$ cat src/rtl/hazard_pkg.sv
// hazard_pkg: state type, widths and a saturating-increment helper shared by
// hazard_ctrl and hazard_match.
package hazard_pkg;

    localparam int REG_IDX_W   = 5;
    localparam int STALL_CNT_W = 16;
    localparam int BUBBLE_MAX  = 2;

    typedef enum logic [1:0] {
        RUN    = 2'd0,
        BUBBLE = 2'd1,
        FREEZE = 2'd2
    } state_t;

    // Count up by one, but stick at all-ones instead of wrapping to zero.
    function automatic logic [STALL_CNT_W-1:0] sat_inc(input logic [STALL_CNT_W-1:0] v);
        return (&v) ? v : v + 1'b1;
    endfunction

endpackage

$ cat src/rtl/hazard_match.sv
// hazard_match: reports whether a producer's destination register feeds a
// source operand of the instruction in ID. Register 0 never matches because
// it is hard-wired to zero.
module hazard_match
    import hazard_pkg::*;
(
    input  logic [REG_IDX_W-1:0] i_dest,
    input  logic [REG_IDX_W-1:0] i_rs,
    input  logic                 i_use_rs,
    input  logic [REG_IDX_W-1:0] i_rt,
    input  logic                 i_use_rt,
    output logic                 o_match
);

    assign o_match = (i_dest != '0) &&
                     ((i_use_rs && (i_dest == i_rs)) || (i_use_rt && (i_dest == i_rt)));

endmodule

$ cat src/rtl/hazard_ctrl.sv
// hazard_ctrl: pipeline interlock for load-use and branch-operand hazards,
// memory-wait freeze, IF/ID flush on control transfers and a saturating
// stall-cycle counter.
// Build option: HAZARD_CTRL_DELAY_SLOT_EN defined -> never flush IF/ID, so
// the delay-slot instruction proceeds.
//
// state  | meaning
// RUN    | normal issue; hazards detected here (1-cycle stalls resolved in place)
// BUBBLE | extra bubble cycles still owed (count in r_rem), no re-detection
// FREEZE | data memory busy; everything holds, r_rem keeps the BUBBLE context
module hazard_ctrl
    import hazard_pkg::*;
(
    input  logic                   clock,
    input  logic                   reset,
    input  logic [REG_IDX_W-1:0]   rs_id,
    input  logic [REG_IDX_W-1:0]   rt_id,
    input  logic                   use_rs_id,
    input  logic                   use_rt_id,
    input  logic                   branch_id,
    input  logic                   branch_taken_id,
    input  logic                   jump_id,
    input  logic                   re_ex,
    input  logic                   we_ex,
    input  logic [REG_IDX_W-1:0]   dest_ex,
    input  logic                   re_mem,
    input  logic [REG_IDX_W-1:0]   dest_mem,
    input  logic                   mem_busy,
    output logic                   pc_hold,
    output logic                   ifid_hold,
    output logic                   idex_bubble,
    output logic                   ifid_flush,
    output logic                   freeze,
    output logic [STALL_CNT_W-1:0] stall_count
);

    state_t                 r_state;
    logic [1:0]             r_rem;
    logic [STALL_CNT_W-1:0] r_stall_cnt;

    state_t     w_eff_state;
    state_t     w_state_nxt;
    logic [1:0] w_rem_nxt;
    logic [1:0] w_need;
    logic       w_match_ex;
    logic       w_match_mem;
    logic       w_hold;
    logic       w_bubble;
    logic       w_freeze;
    logic       w_flush;

    hazard_match u_match_ex (
        .i_dest   (dest_ex),
        .i_rs     (rs_id),
        .i_use_rs (use_rs_id),
        .i_rt     (rt_id),
        .i_use_rt (use_rt_id),
        .o_match  (w_match_ex)
    );

    hazard_match u_match_mem (
        .i_dest   (dest_mem),
        .i_rs     (rs_id),
        .i_use_rs (use_rs_id),
        .i_rt     (rt_id),
        .i_use_rt (use_rt_id),
        .o_match  (w_match_mem)
    );

    // Bubble cycles demanded by the current hazards; the longest one wins.
    always_comb begin
        w_need = 2'd0;
        if ((re_ex && we_ex && w_match_ex) ||
            (branch_id && we_ex && !re_ex && w_match_ex) ||
            (branch_id && re_mem && w_match_mem))
            w_need = 2'd1;
        if (branch_id && re_ex && w_match_ex)
            w_need = 2'(BUBBLE_MAX);
    end

    // Leaving FREEZE resumes the preserved context in the same cycle, so the
    // owed bubble is issued right away rather than after an idle cycle.
    always_comb begin
        w_eff_state = r_state;
        if (r_state == FREEZE)
            w_eff_state = (r_rem != 2'd0) ? BUBBLE : RUN;
    end

    // Next state and raw control outputs; memory wait overrides everything.
    always_comb begin
        w_state_nxt = w_eff_state;
        w_rem_nxt   = r_rem;
        w_hold      = 1'b0;
        w_bubble    = 1'b0;
        w_freeze    = 1'b0;
        if (mem_busy) begin
            w_freeze    = 1'b1;
            w_hold      = 1'b1;
            w_state_nxt = FREEZE;
        end else begin
            case (w_eff_state)
                RUN: begin
                    if (w_need != 2'd0) begin
                        w_hold   = 1'b1;
                        w_bubble = 1'b1;
                        if (w_need == 2'(BUBBLE_MAX)) begin
                            w_state_nxt = BUBBLE;
                            w_rem_nxt   = 2'(BUBBLE_MAX - 1);
                        end
                    end
                end
                BUBBLE: begin
                    w_hold    = 1'b1;
                    w_bubble  = 1'b1;
                    w_rem_nxt = r_rem - 2'd1;
                    if (r_rem <= 2'd1)
                        w_state_nxt = RUN;
                end
                default: begin
                    w_state_nxt = RUN;
                    w_rem_nxt   = 2'd0;
                end
            endcase
        end
    end

`ifdef HAZARD_CTRL_DELAY_SLOT_EN
    logic w_xfer_unused;
    assign w_xfer_unused = branch_taken_id | jump_id;
    assign w_flush       = 1'b0;
`else
    // A held PC means the transfer has not been accepted yet, so no flush.
    assign w_flush = (branch_taken_id || jump_id) && !w_hold && !w_freeze;
`endif

    // Reset forces every control output low regardless of the other inputs.
    assign pc_hold     = w_hold   && !reset;
    assign ifid_hold   = w_hold   && !reset;
    assign idex_bubble = w_bubble && !reset;
    assign freeze      = w_freeze && !reset;
    assign ifid_flush  = w_flush  && !reset;
    assign stall_count = r_stall_cnt;

    // State, bubble context and stall counter registers.
    always_ff @(posedge clock or posedge reset) begin
        if (reset) begin
            r_state     <= RUN;
            r_rem       <= 2'd0;
            r_stall_cnt <= '0;
        end else begin
            r_state <= w_state_nxt;
            r_rem   <= w_rem_nxt;
            if (w_hold)
                r_stall_cnt <= sat_inc(r_stall_cnt);
        end
    end

endmodule

$ cat config.mk
export PLATFORM = ihp-sg13g2
export DESIGN_NAME = hazard_ctrl
export DESIGN_NICKNAME = d
export VERILOG_FILES = /design/src/rtl/hazard_pkg.sv /design/src/rtl/hazard_match.sv /design/src/rtl/hazard_ctrl.sv
export SDC_FILE = /design/constraint.sdc
export NUM_CORES = 1
export LEC_CHECK = 0
export BUFFER_PORTS_ARGS = -buffer_cell sg13g2_buf_2
export CORE_UTILIZATION = 57
export CTS_BUF_LIST = sg13g2_buf_8
export DETAILED_ROUTE_END_ITERATION = 16
export PLACE_DENSITY = 0.88
export RECOVER_POWER = 100
export REMOVE_ABC_BUFFERS = 1
export SETUP_SLACK_MARGIN = 0.5
export SYNTH_ARGS = -nofsm -noshare
export SYNTH_HDL_FRONTEND = slang
export SYNTH_SLANG_ARGS = --single-unit
$ cat constraint.sdc
create_clock -name clock -period 2.45 [get_ports clock]
set_clock_uncertainty 0.2 [all_clocks]
set_input_delay 0 -clock clock [delete_from_list [all_inputs] [get_ports clock]]
set_output_delay 0 -clock clock [all_outputs]
set_load 0.01 [all_outputs]
==> flow_summary.ini, run 1 <==
[outcome]
run_status = finished, final reports clean

[pwr]
vdd.ir_drop.worst_mv = 3.53
power_switching_share_pct = 25.6
p_seq_share_pct = 54.1
power.switching_uw = 278
power.static_leakage_uw = 0.0934
cellInternalPower_uw = 809
pwr_density_cell_mw_per_mm2 = 353
share_comb_of_total_power_pct = 24.8
power.clock.fraction_pct = 21.2

[sta]
timing.max_slew.rel_slack_pct = 86.0
tcrit_tclk_final_pct = 71.3
timing.final.setup_violations = 0
finalMaxSlewViolations = 0
max_fanout_violation_count = 0
fin_worst_hold_slack_ns = 0.0997
final_period_minus_worst_setup_slack_ns = 1.75
rsz0062_at_grt = false
worst_slew_pin_slew_ns = 0.351
timing.fmax_mhz = 572
timing_hold_violations_final = 0
tns_ns = 0

[global_route]
grt_antenna_before_repair = 0
number_of_global_route_vias_before_repair = 1420
global_route.overflow_total = 0
first_pass_grt_wire_length_microns = 9290
gr-usage-all-layers_pct = 8.22
grt_start_max_net_pins = 9

[drt]
totalWireLength_microns = 5730
drc_errors = 0
antenna_left = 0
via_count = 1452
first_pass_iters = 4
vias_cell = 6.51
wl_per_cell_microns = 25.7
initialDrtViolationCount = 136

[setup_path]
critical_path_arrival_ns = 1.55
worstPathRequired_ns = 2.25
timing.critical_path.cells = nand2_1, nand4_1, o21ai_1, buf_1, buf_1, or2_2, and2_1, buf_1
worstSetupStartpointType = register
timing.setup.critical_path_class = register to primary output
worst_setup_path_end_kind = primary output
critPathSlowestCell = sg13g2_dfrbpq_1
critPathMostFrequentCell = sg13g2_buf_1
critical_path_peak_fanout = 7
critPathMaxStageDelay_ns = 0.24

[clocking]
path_clk_slew_ns = 0.03
clock_tree.root_cell = sg13g2_buf_8
cts-htree-levels = 2
insertion_delay_ns = 0.14
cts_inserted_buffers = 5
tritoncts_num_sinks = 20
tritoncts_clock_tree = built
cts_hold_repair.buffers = 4
cts.repair.resized = 0
cts.repair_timing.setup_buffer_count = 0
clk_path_buf_depth = 2

[cells_and_area]
drive_gt1_share_pct = 14.8
final.fill_count = 197
number_of_antenna_cells_inserted = 0
nets = 256
areaGrowthSynthToFinish_pct = 22.2

[floorplanning]
std_cell_rows = 17
dieArea_sq_mm = 0.0103
die_h_microns = 102
tapcell.inserted = 0
core-area_sq_mm = 0.00426
num_io_pins = 52
die_x_extent_microns = 102
initial_core_util_pct = 59.2

[synthesis]
netlist_instances = 162
compound_cell_area_share_of_the_yosys_netlist_pct = 12.8
yosys-mux-area-fraction_pct = 1.44
yosys_register_bits = 20
synth-simple-area-share_pct = 22.8
synth-xor-area-share_pct = 17.8
synth_comb_area_leader = simple AND/OR/NAND/NOR gates
post_synth_num_cell_types = 27
avgSynthCellArea_sq_um = 15.6
syn_area_sq_mm = 0.00252
yosysWarnings = 1
register_area_share_after_synthesis_pct = 38.9

[hold_path]
hold_class = register to register

[placement]
place.port_buffers = 51
hpwlAfterDp_microns = 4760
finalWeightedCongestion = 0.590

[job]
maxCapViolCount = 0
-- layer usage --
metal   share of wire (%)  vias up  GRT usage [%]  wire length [microns]
Metal1                  -      700              -                      -
Metal2                 47      661           21.8                   2700
Metal3                 43       91           11.7                   2490
Metal4                9.5        0          0.892                    543
Metal5                  0        -              0                      0
-- sequential cells by signal, indices dropped and copies added, names as in the netlist --
signal / cells
r_state: 2
r_rem: 2
stall_count: 16
-- logic make-up (layout without fill, tap and decap cells) --
logic type / after synthesis / in the layout
and+or+nand+nor: 58 / 58
DFF: 20 / 20
xor gates and xnor gates: 31 / 31
buffers and inverters: 18 / 79
muxes: 2 / 2
AOI/OAI and AO/OA: 33 / 33
-- cell usage in the layout (no fill, tap or decap), types with 9 or more instances in the layout --
cell / count
sg13g2_xor2_1: 19
sg13g2_nor2_1: 9
sg13g2_nand2_1: 10
sg13g2_o21ai_1: 23
sg13g2_buf_2: 26
sg13g2_buf_1: 32
sg13g2_xnor2_1: 12
sg13g2_dfrbpq_1: 20
sg13g2_inv_1: 12
-- cells in the mapped netlist --
cell | instances | area [sq um]
sg13g2_o21ai_1 | 23 | 209
sg13g2_dfrbpq_1 | 20 | 980
sg13g2_xor2_1 | 19 | 276
sg13g2_inv_1 | 12 | 65.3
sg13g2_xnor2_1 | 12 | 174
sg13g2_nand2_1 | 10 | 72.6
sg13g2_nor2_1 | 9 | 65.3
sg13g2_and3_1 | 7 | 88.9
sg13g2_nor4_1 | 7 | 76.2
sg13g2_and4_1 | 5 | 72.6
sg13g2_nor3_1 | 5 | 45.4
sg13g2_or2_1 | 4 | 36.3
sg13g2_a21oi_1 | 3 | 27.2
sg13g2_a22oi_1 | 3 | 32.5
sg13g2_and2_1 | 3 | 27.2
sg13g2_nand3_1 | 3 | 27.2
sg13g2_a21o_1 | 2 | 25.4
sg13g2_a221oi_1 | 2 | 29.0
sg13g2_buf_4 | 2 | 29.0
sg13g2_buf_8 | 2 | 47.2
sg13g2_mux2_1 | 2 | 36.3
sg13g2_nand4_1 | 2 | 21.8
sg13g2_buf_1 | 1 | 7.26
sg13g2_buf_2 | 1 | 9.07
sg13g2_nand2b_1 | 1 | 9.07
sg13g2_nor4_2 | 1 | 21.8
sg13g2_or2_2 | 1 | 10.9
-- per-stage QoR --
stage	std cells	util, %	area (sq um)	power [uW]	setup slack [ns]
2_1_floorplan	156	-	2430	739	0.923
3_3_place_gp	214	69.1	2940	845	0.835
3_5_place_dp	214	69.1	2940	867	0.762
4_1_cts	223	73.4	3130	1110	0.704
5_1_grt	223	72.4	3080	1140	0.513
6_report	223	72.4	3080	1090	0.703
-- worst paths after layout --
kind | startpoint | end | slack (ns) | cells after the start
max in group asynchronous | reset | stall_count[5] | 1.26 | 5
min in group asynchronous | reset | r_rem[1] | 0.30 | 3
min | stall_count[10] | stall_count[10] | 0.1 | 1
max reg2reg | stall_count[0] | stall_count[2] | 0.77 | 6
min reg2reg | stall_count[10] | stall_count[10] | 0.1 | 1
max | r_state[1] | pc_hold | 0.70 | 8
-- critical path, delay by kind of cell, from the launching register on --
| family | cells | cell delay (ns) |
|---|---|---|
| buf+inv | 3 | 0.49 |
| flops | 1 | 0.24 |
| simple gates | 4 | 0.45 |
| compound gates | 1 | 0.24 |
-- layout make-up --
cell class	count	area [sq um]	share of cell area, %
clock buffers	5	118	3.83
inverters	12	65.3	2.12
multi-input cells	124	1380	44.9
flip-flops and latches	20	980	31.8
repair buffers	62	533	17.3
-- power by group through the flow --
stage	logic (uW)	clock network, uW	registers, uW
floorplan	149	0	590
global placement	261	0	584
detailed placement	275	0	592
CTS	283	236	588
global route	300	248	593
finish	269	230	588
Power figures use the tool's default switching activity.
==> run 2, diff against run 1 <==
--- a/config.mk
+++ b/config.mk
@@ -6,10 +6,10 @@
 export NUM_CORES = 1
 export LEC_CHECK = 0
 export BUFFER_PORTS_ARGS = -buffer_cell sg13g2_buf_2
-export CORE_UTILIZATION = 57
+export CORE_UTILIZATION = 48
 export CTS_BUF_LIST = sg13g2_buf_8
 export DETAILED_ROUTE_END_ITERATION = 16
-export PLACE_DENSITY = 0.88
+export PLACE_DENSITY = 0.79
 export RECOVER_POWER = 100
 export REMOVE_ABC_BUFFERS = 1
 export SETUP_SLACK_MARGIN = 0.5
==> constraint.sdc (replaced) <==
create_clock -name clock -period 1.5 [get_ports clock]
set_clock_uncertainty 0.2 [all_clocks]
set_input_delay 0 -clock clock [delete_from_list [all_inputs] [get_ports clock]]
set_output_delay 0 -clock clock [all_outputs]
set_load 0.01 [all_outputs]
==> run 2 against run 1 <==
  * Combinational power rose to 2.7 times the previous value
  * Sequential power increased by 58%
  * Routed wire length rose by 18%
  * Worst hold slack lost 0.11 ns
  * Setup slack lost 0.61 ns
  * Largest power group unchanged
  * Critical path depth is 1 lower
  * Final cell count increased by 23%
  * Die area rose by 12%
  * The run now ends with negative hold slack unresolved
==> flow_summary.ini, run 2 (synthesized netlist as in run 1, its figures left out) <==
[cells_and_area]
areaGrowthSynthToFinish_pct = 47.2
drive_gt1_share_pct = 23.4
layout.cells.most_common = sg13g2_buf_1
number_of_antenna_cells_inserted = 0
number_of_flip_flops_under_the_largest_register_name = 16
most-common-layout-cells = 65 x sg13g2_buf_1, 33 x sg13g2_buf_2, 23 x sg13g2_o21ai_1
nets = 307

[setup_path]
setup.reg_to_reg.worst_slack_ns = 0.1
path_buf_inv = 1
critical_path_peak_fanout = 8
critPathSlowestCell = sg13g2_and4_1
timing.critical_path.cells = and4_1, and4_1, nand4_1, buf_2, and3_1, o21ai_1, xnor2_1
worst_setup_path_end_kind = register
critPathTopFamily = simple AND/OR/NAND/NOR gates
r2r_start = stall_count[10]
timing.setup.critical_path_class = register to register
critPathMostFrequentCell = sg13g2_and4_1
critical_path_arrival_ns = 1.22
worstPathRequired_ns = 1.31
destination_of_the_worst_register_to_register_timing_path = stall_count[12]
timing.reg2reg.worst_path_depth = 7
critPathMaxStageDelay_ns = 0.20
worstSetupStartpointType = register

[global_route]
first_pass_grt_wire_length_microns = 10300
global_route.overflow_total = 0
grt_start_max_net_pins = 9
number_of_global_route_vias_before_repair = 1613
grt_antenna_before_repair = 0
gr-usage-all-layers_pct = 8.43

[clocking]
clk_path_buf_depth = 2
cts_inserted_buffers = 5
tritoncts_num_sinks = 20
path_clk_slew_ns = 0.03
clock_tree.root_cell = sg13g2_buf_8
cts-htree-levels = 2
insertion_delay_ns = 0.14
tritoncts_clock_tree = built

[sta]
timing.max_slew.rel_slack_pct = 90.7
timing.final.setup_violations = 0
timing.fmax_mhz = 712
fin_worst_hold_slack_ns = -0.0100
finalMaxSlewViolations = 0
final_period_minus_worst_setup_slack_ns = 1.40
timing_hold_violations_final = 1
rsz0062_at_grt = true
tcrit_tclk_final_pct = 93.6
worst_slew_pin_slew_ns = 0.233
max_fanout_violation_count = 0

[pwr]
vdd.ir_drop.worst_mv = 4.15
pwr_density_cell_mw_per_mm2 = 550
share_comb_of_total_power_pct = 36.2
power.clock.fraction_pct = 18.3
power_switching_share_pct = 26.2
p_seq_share_pct = 45.5
cellInternalPower_uw = 1510
power.static_leakage_uw = 0.103
power.switching_uw = 534
post_layout_power_uw = 2040

[hold_path]
min_from = re_ex
hold_class = input port to register
hold-path-cell-count = 5
whs_endpoint = r_state[0]

[drt]
totalWireLength_microns = 6790
wl_per_cell_microns = 24.8
via_count = 1593
initialDrtViolationCount = 134
drc_errors = 0
vias_cell = 5.81
antenna_left = 0
first_pass_iters = 4

[outcome]
run_status = finished, violations left
failing_checks = negative hold slack

[floorplanning]
std_cell_rows = 18
die_x_extent_microns = 107
core-area_sq_mm = 0.00490
die_h_microns = 107
num_io_pins = 52
initial_core_util_pct = 51.5
tapcell.inserted = 0
dieArea_sq_mm = 0.0116

[placement]
place.port_buffers = 51
finalWeightedCongestion = 0.572
hpwlAfterDp_microns = 4410

[job]
maxCapViolCount = 0
[run 2: cell types whose count changed in the layout (fill, tap and decap cells not counted), moves of 2 or more]
cell | previous run | this run
sg13g2_buf_1 | 32 | 65
sg13g2_buf_16 | 0 | 2
sg13g2_buf_2 | 26 | 33
sg13g2_buf_4 | 0 | 4
sg13g2_buf_8 | 5 | 10
sg13g2_dfrbpq_1 | 20 | 15
sg13g2_dfrbpq_2 | 0 | 5
sg13g2_nor2_1 | 9 | 7
sg13g2_nor2_2 | 0 | 2
sg13g2_nor3_1 | 5 | 3
sg13g2_nor3_2 | 0 | 2
sg13g2_nor4_1 | 7 | 5
sg13g2_nor4_2 | 1 | 3
[run 2: cell type report]
cell class | count | area [sq um]
Sequential cell | 20 | 989
Clock buffer | 5 | 118
Inverter | 12 | 65.3
Fill cell | 218 | 1190
Timing Repair Buffer | 113 | 1100
Multi-Input combinational cell | 124 | 1440
[run 2: metal layers]
metal | track usage [%] | vias to the layer above | wire, microns
Metal2 | 22.5 | 697 | 3380
Metal1 | - | 807 | -
Metal3 | 12.4 | 89 | 2850
Metal4 | 0.0852 | 0 | 562
Metal5 | 0 | - | 0
[run 2: worst register-to-register path, stage by stage (launching register included)]
cell and delay (ns):
sg13g2_dfrbpq_1 0.18, sg13g2_and4_1 0.19, sg13g2_and4_1 0.20, sg13g2_nand4_1 0.11, sg13g2_buf_2 0.14, sg13g2_and3_1 0.11
sg13g2_o21ai_1 0.06, sg13g2_xnor2_1 0.11
[run 2: what timing repair did]
| item | CTS | global route |
|---|---|---|
| gates cloned | 0 | 0 |
| pin swaps | 25 | 20 |
| endpoints found under the hold margin | 6 | 0 |
| hold buffers | 4 | 0 |
| resized for setup | 23 | 10 |
| setup buffers | 32 | 7 |
| endpoints found under the setup margin | 23 | 23 |
[run 2: power groups by stage]
stage | logic [uW] | clock network, uW | registers [uW]
floorplan | 244 | 0 | 964
global placement | 500 | 0 | 933
detailed placement | 505 | 0 | 935
CTS | 668 | 383 | 934
global route | 800 | 403 | 939
finish | 739 | 373 | 929
[run 2: worst max-delay path by stage]
stage	to	from	cells after the start
after global routing	stall_count[4]	stall_count[7]	7
after CTS	stall_count[5]	stall_count[10]	7
after floorplan	stall_count[14]	r_state[0]	5
after global placement	stall_count[7]	rs_id[2]	8
after detailed placement	stall_count[7]	rs_id[2]	8
final	stall_count[12]	stall_count[10]	7
[run 2: metrics by stage]
| step | worst slack, ns | area [sq um] | TNS (ns) | util [%] | instances |
|---|---|---|---|---|---|
| after CTS | 0.147 | 3630 | 0 | 74.1 | 267 |
| after detailed placement | -0.0181 | 3060 | -0.0181 | 62.5 | 226 |
| after global placement | -0.0274 | 3060 | -0.0699 | 62.5 | 226 |
| after global routing | 0.0422 | 3710 | 0 | 75.8 | 274 |
| final | 0.0963 | 3710 | 0 | 75.8 | 274 |
| after floorplan | -0.0267 | 2430 | -0.0455 | - | 156 |
==> run 3, diff against run 2 <==
--- a/config.mk
+++ b/config.mk
@@ -5,11 +5,12 @@
 export SDC_FILE = /design/constraint.sdc
 export NUM_CORES = 1
 export LEC_CHECK = 0
-export BUFFER_PORTS_ARGS = -buffer_cell sg13g2_buf_2
-export CORE_UTILIZATION = 48
+export ABC_AREA = 1
+export BUFFER_PORTS_ARGS = -buffer_cell sg13g2_buf_4
+export CORE_UTILIZATION = 49
 export CTS_BUF_LIST = sg13g2_buf_8
 export DETAILED_ROUTE_END_ITERATION = 16
-export PLACE_DENSITY = 0.79
+export PLACE_DENSITY = 0.8
 export RECOVER_POWER = 100
 export REMOVE_ABC_BUFFERS = 1
 export SETUP_SLACK_MARGIN = 0.5
==> run 3 against run 2 <==
  * The flow finishes with violations (negative setup slack)
  * Design area grew 14%
  * Final cell count grew 18%
  * Register-to-register slack lost 0.35 ns
  * Largest cell class unchanged
==> flow_summary.ini, run 3 <==
[outcome]
run_status = finished, violations left
failing_checks = negative setup slack

[floorplanning]
initial_core_util_pct = 50.6
tapcell.inserted = 0
die_h_microns = 109
num_io_pins = 52
die_x_extent_microns = 109
dieArea_sq_mm = 0.0118
std_cell_rows = 19
core-area_sq_mm = 0.00524

[setup_path]
timing.reg2reg.worst_path_depth = 11
timing.setup.critical_path_class = register to register
critical_path_arrival_ns = 1.58
worstSetupStartpointType = register
timing.critical_path.cells = nand2_2, nor3_2, nand4_1, nor3_2, nand3_1, nor2b_2, nand4_1, nand2_2, buf_2, nand3_1, nand2_1
critPathMaxStageDelay_ns = 0.19
critPathSlowestCell = sg13g2_dfrbpq_1
worstPathRequired_ns = 1.32
critical_path_peak_fanout = 5
worst_setup_path_end_kind = register

[sta]
timing.final.ws_setup_ns = -0.255
tcrit_tclk_final_pct = 117
tns_ns = -3.74
worst_slew_pin_slew_ns = 0.234
timing_hold_violations_final = 0
timing.max_slew.rel_slack_pct = 90.7
finalMaxSlewViolations = 0
timing.final.setup_violations = 16
max_fanout_violation_count = 0
final_period_minus_worst_setup_slack_ns = 1.76
timing.fmax_mhz = 570
rsz0062_at_grt = true

[cells_and_area]
final.fill_count = 215
layout.cells.most_common = sg13g2_buf_1
number_of_antenna_cells_inserted = 0
finish.instance_area_sq_mm = 0.00424
multi_input_area_sq_mm = 0.00158
number_of_flip_flops_under_the_largest_register_name = 16
nets = 355
areaGrowthSynthToFinish_pct = 60.0
most-common-layout-cells = 46 x sg13g2_buf_1, 36 x sg13g2_nand2_1, 34 x sg13g2_nand3_1
seqCellArea_sq_um = 987
drive_gt1_share_pct = 29.8

[global_route]
grtUsagemetal4_pct = 0.244
use_metal3_pct = 11.0
gr-usage-metal2_pct = 22.9
global_route.overflow_total = 0
number_of_global_route_vias_before_repair = 1719
first_pass_grt_wire_length_microns = 10900
grt-busiest-layer = Metal2
gr-usage-all-layers_pct = 8.11
grt_start_max_net_pins = 9
grt_antenna_before_repair = 0

[drt]
antenna_left = 0
totalWireLength_microns = 7380
initialDrtViolationCount = 116
via_count = 1822
wl_per_cell_microns = 22.9
drc_errors = 0
vias_cell = 5.66
first_pass_iters = 4

[synthesis]
register_area_share_after_synthesis_pct = 36.9
synth_area_leaders = sg13g2_dfrbpq_1 37%, sg13g2_nand2_1 12%, sg13g2_nand3_1 12%
yosysWarnings = 1
avgSynthCellArea_sq_um = 12.8
synthDominantCellAreaShare_pct = 36.9
syn_area_sq_mm = 0.00265
library_cell_with_the_highest_instance_count_after_synthesis = sg13g2_nand2_1
post_synth_num_cell_types = 21
synth_area_leader_cell = sg13g2_dfrbpq_1
yosys_register_bits = 20
ys_top_cells_by_count = 45 x sg13g2_nand2_1, 34 x sg13g2_nand3_1, 22 x sg13g2_inv_1
ys_dominant_reg_cell = sg13g2_dfrbpq_1
netlist_instances = 207

[placement]
finalWeightedCongestion = 0.538
hpwlAfterDp_microns = 4920
place.port_buffers = 51
postPlaceCellArea_sq_mm = 0.00359

[job]
maxCapViolCount = 0

[pwr]
power.clock.fraction_pct = 17.8
pwr_density_cell_mw_per_mm2 = 509
power.switching_uw = 591
cellInternalPower_uw = 1570
vdd.ir_drop.worst_mv = 5.29
share_comb_of_total_power_pct = 39.8
p_seq_share_pct = 42.4
power.static_leakage_uw = 0.100
power_switching_share_pct = 27.3

[clocking]
path_clk_slew_ns = 0.03
clk_path_buf_depth = 2
tritoncts_clock_tree = built
insertion_delay_ns = 0.14
tritoncts_num_sinks = 20
clock_tree.root_cell = sg13g2_buf_8
cts-htree-levels = 2
cts_inserted_buffers = 5

[hold_path]
hold_class = input port to asynchronous set/reset pin
==> run 3: changes by cell type in the layout (fill, tap and decap cells not counted), sizes merged, moves of 10 or more <==
cell / before / now
buf: 114 / 104
dlygate4sd2: 0 / 14
inv: 12 / 22
nand2: 10 / 48
nand3: 3 / 34
nor2: 9 / 20
o21ai: 23 / 10
==> run 3: worst paths after layout <==
| check | from | endpoint | slack [ns] |
|---|---|---|---|
| worst min register to register | stall_count[8] | stall_count[8] | 0.13 |
| min in group clock | reset | pc_hold | 0.04 |
| worst min-delay path | reset | stall_count[14] | 0.04 |
| worst max-delay path | stall_count[0] | stall_count[8] | -0.26 |
| worst max register to register | stall_count[0] | stall_count[8] | -0.26 |
| max in group asynchronous | reset | stall_count[7] | 0.75 |
==> run 3: cell type report <==
| class | instances | share of cell area (%) |
|---|---|---|
| flip-flops and latches | 20 | 23.3 |
| clock buffers | 5 | 2.78 |
| multi-input cells | 160 | 37.3 |
| repair buffers | 115 | 33.2 |
| inverters | 22 | 3.46 |
==> run 3: worst max-delay path, delay by kind of cell (launching register included) <==
kind          cells  cell delay (ns)
buf+inv           1             0.12
flops             1             0.19
simple gates     10             1.12
==> run 3: cells by family after synthesis <==
family                 share of synthesized area [%]
flip-flops                                      36.9
AO/OA/AOI/OAI                                   6.57
AND/OR/NAND/NOR                                 37.6
XOR/XNOR                                        12.0
buffers and inverters                           6.84
==> run 3: stage by stage <==
step	worst slack [ns]	hold WS (ns)	cells	power [uW]	utilization [%]
after floorplan	-0.422	-0.168	202	1220	-
after global placement	-0.0484	-0.0965	286	1520	68.5
after detailed placement	-0.107	-0.0968	286	1540	68.5
after CTS	-0.0914	0.0000366	316	2070	78.0
after global routing	-0.363	0.0455	322	2260	81.0
final	-0.255	0.0367	322	2160	81.0
==> run 3: per-layer routing <==
metal / vias up / wire length [microns]
Metal2: 818 / 4160
Metal4: 0 / 459
Metal1: 927 / -
Metal3: 77 / 2760
Metal5: - / 0
==> run 3: what timing repair did <==
item | 4_1_cts | 5_1_grt
resized for setup | 32 | 34
endpoints found under the setup margin | 23 | 23
hold buffers | 2 | 0
hold endpoints to repair | 5 | 0
setup buffers | 23 | 6
pin swaps | 12 | 22
==> run 3: power by group through the flow <==
stage / Clock [uW] / Combinational [uW] / Sequential [uW]
2_1_floorplan: 0 / 277 / 948
3_3_place_gp: 0 / 612 / 912
3_5_place_dp: 0 / 629 / 915
4_1_cts: 386 / 776 / 911
5_1_grt: 405 / 933 / 921
6_report: 384 / 860 / 916
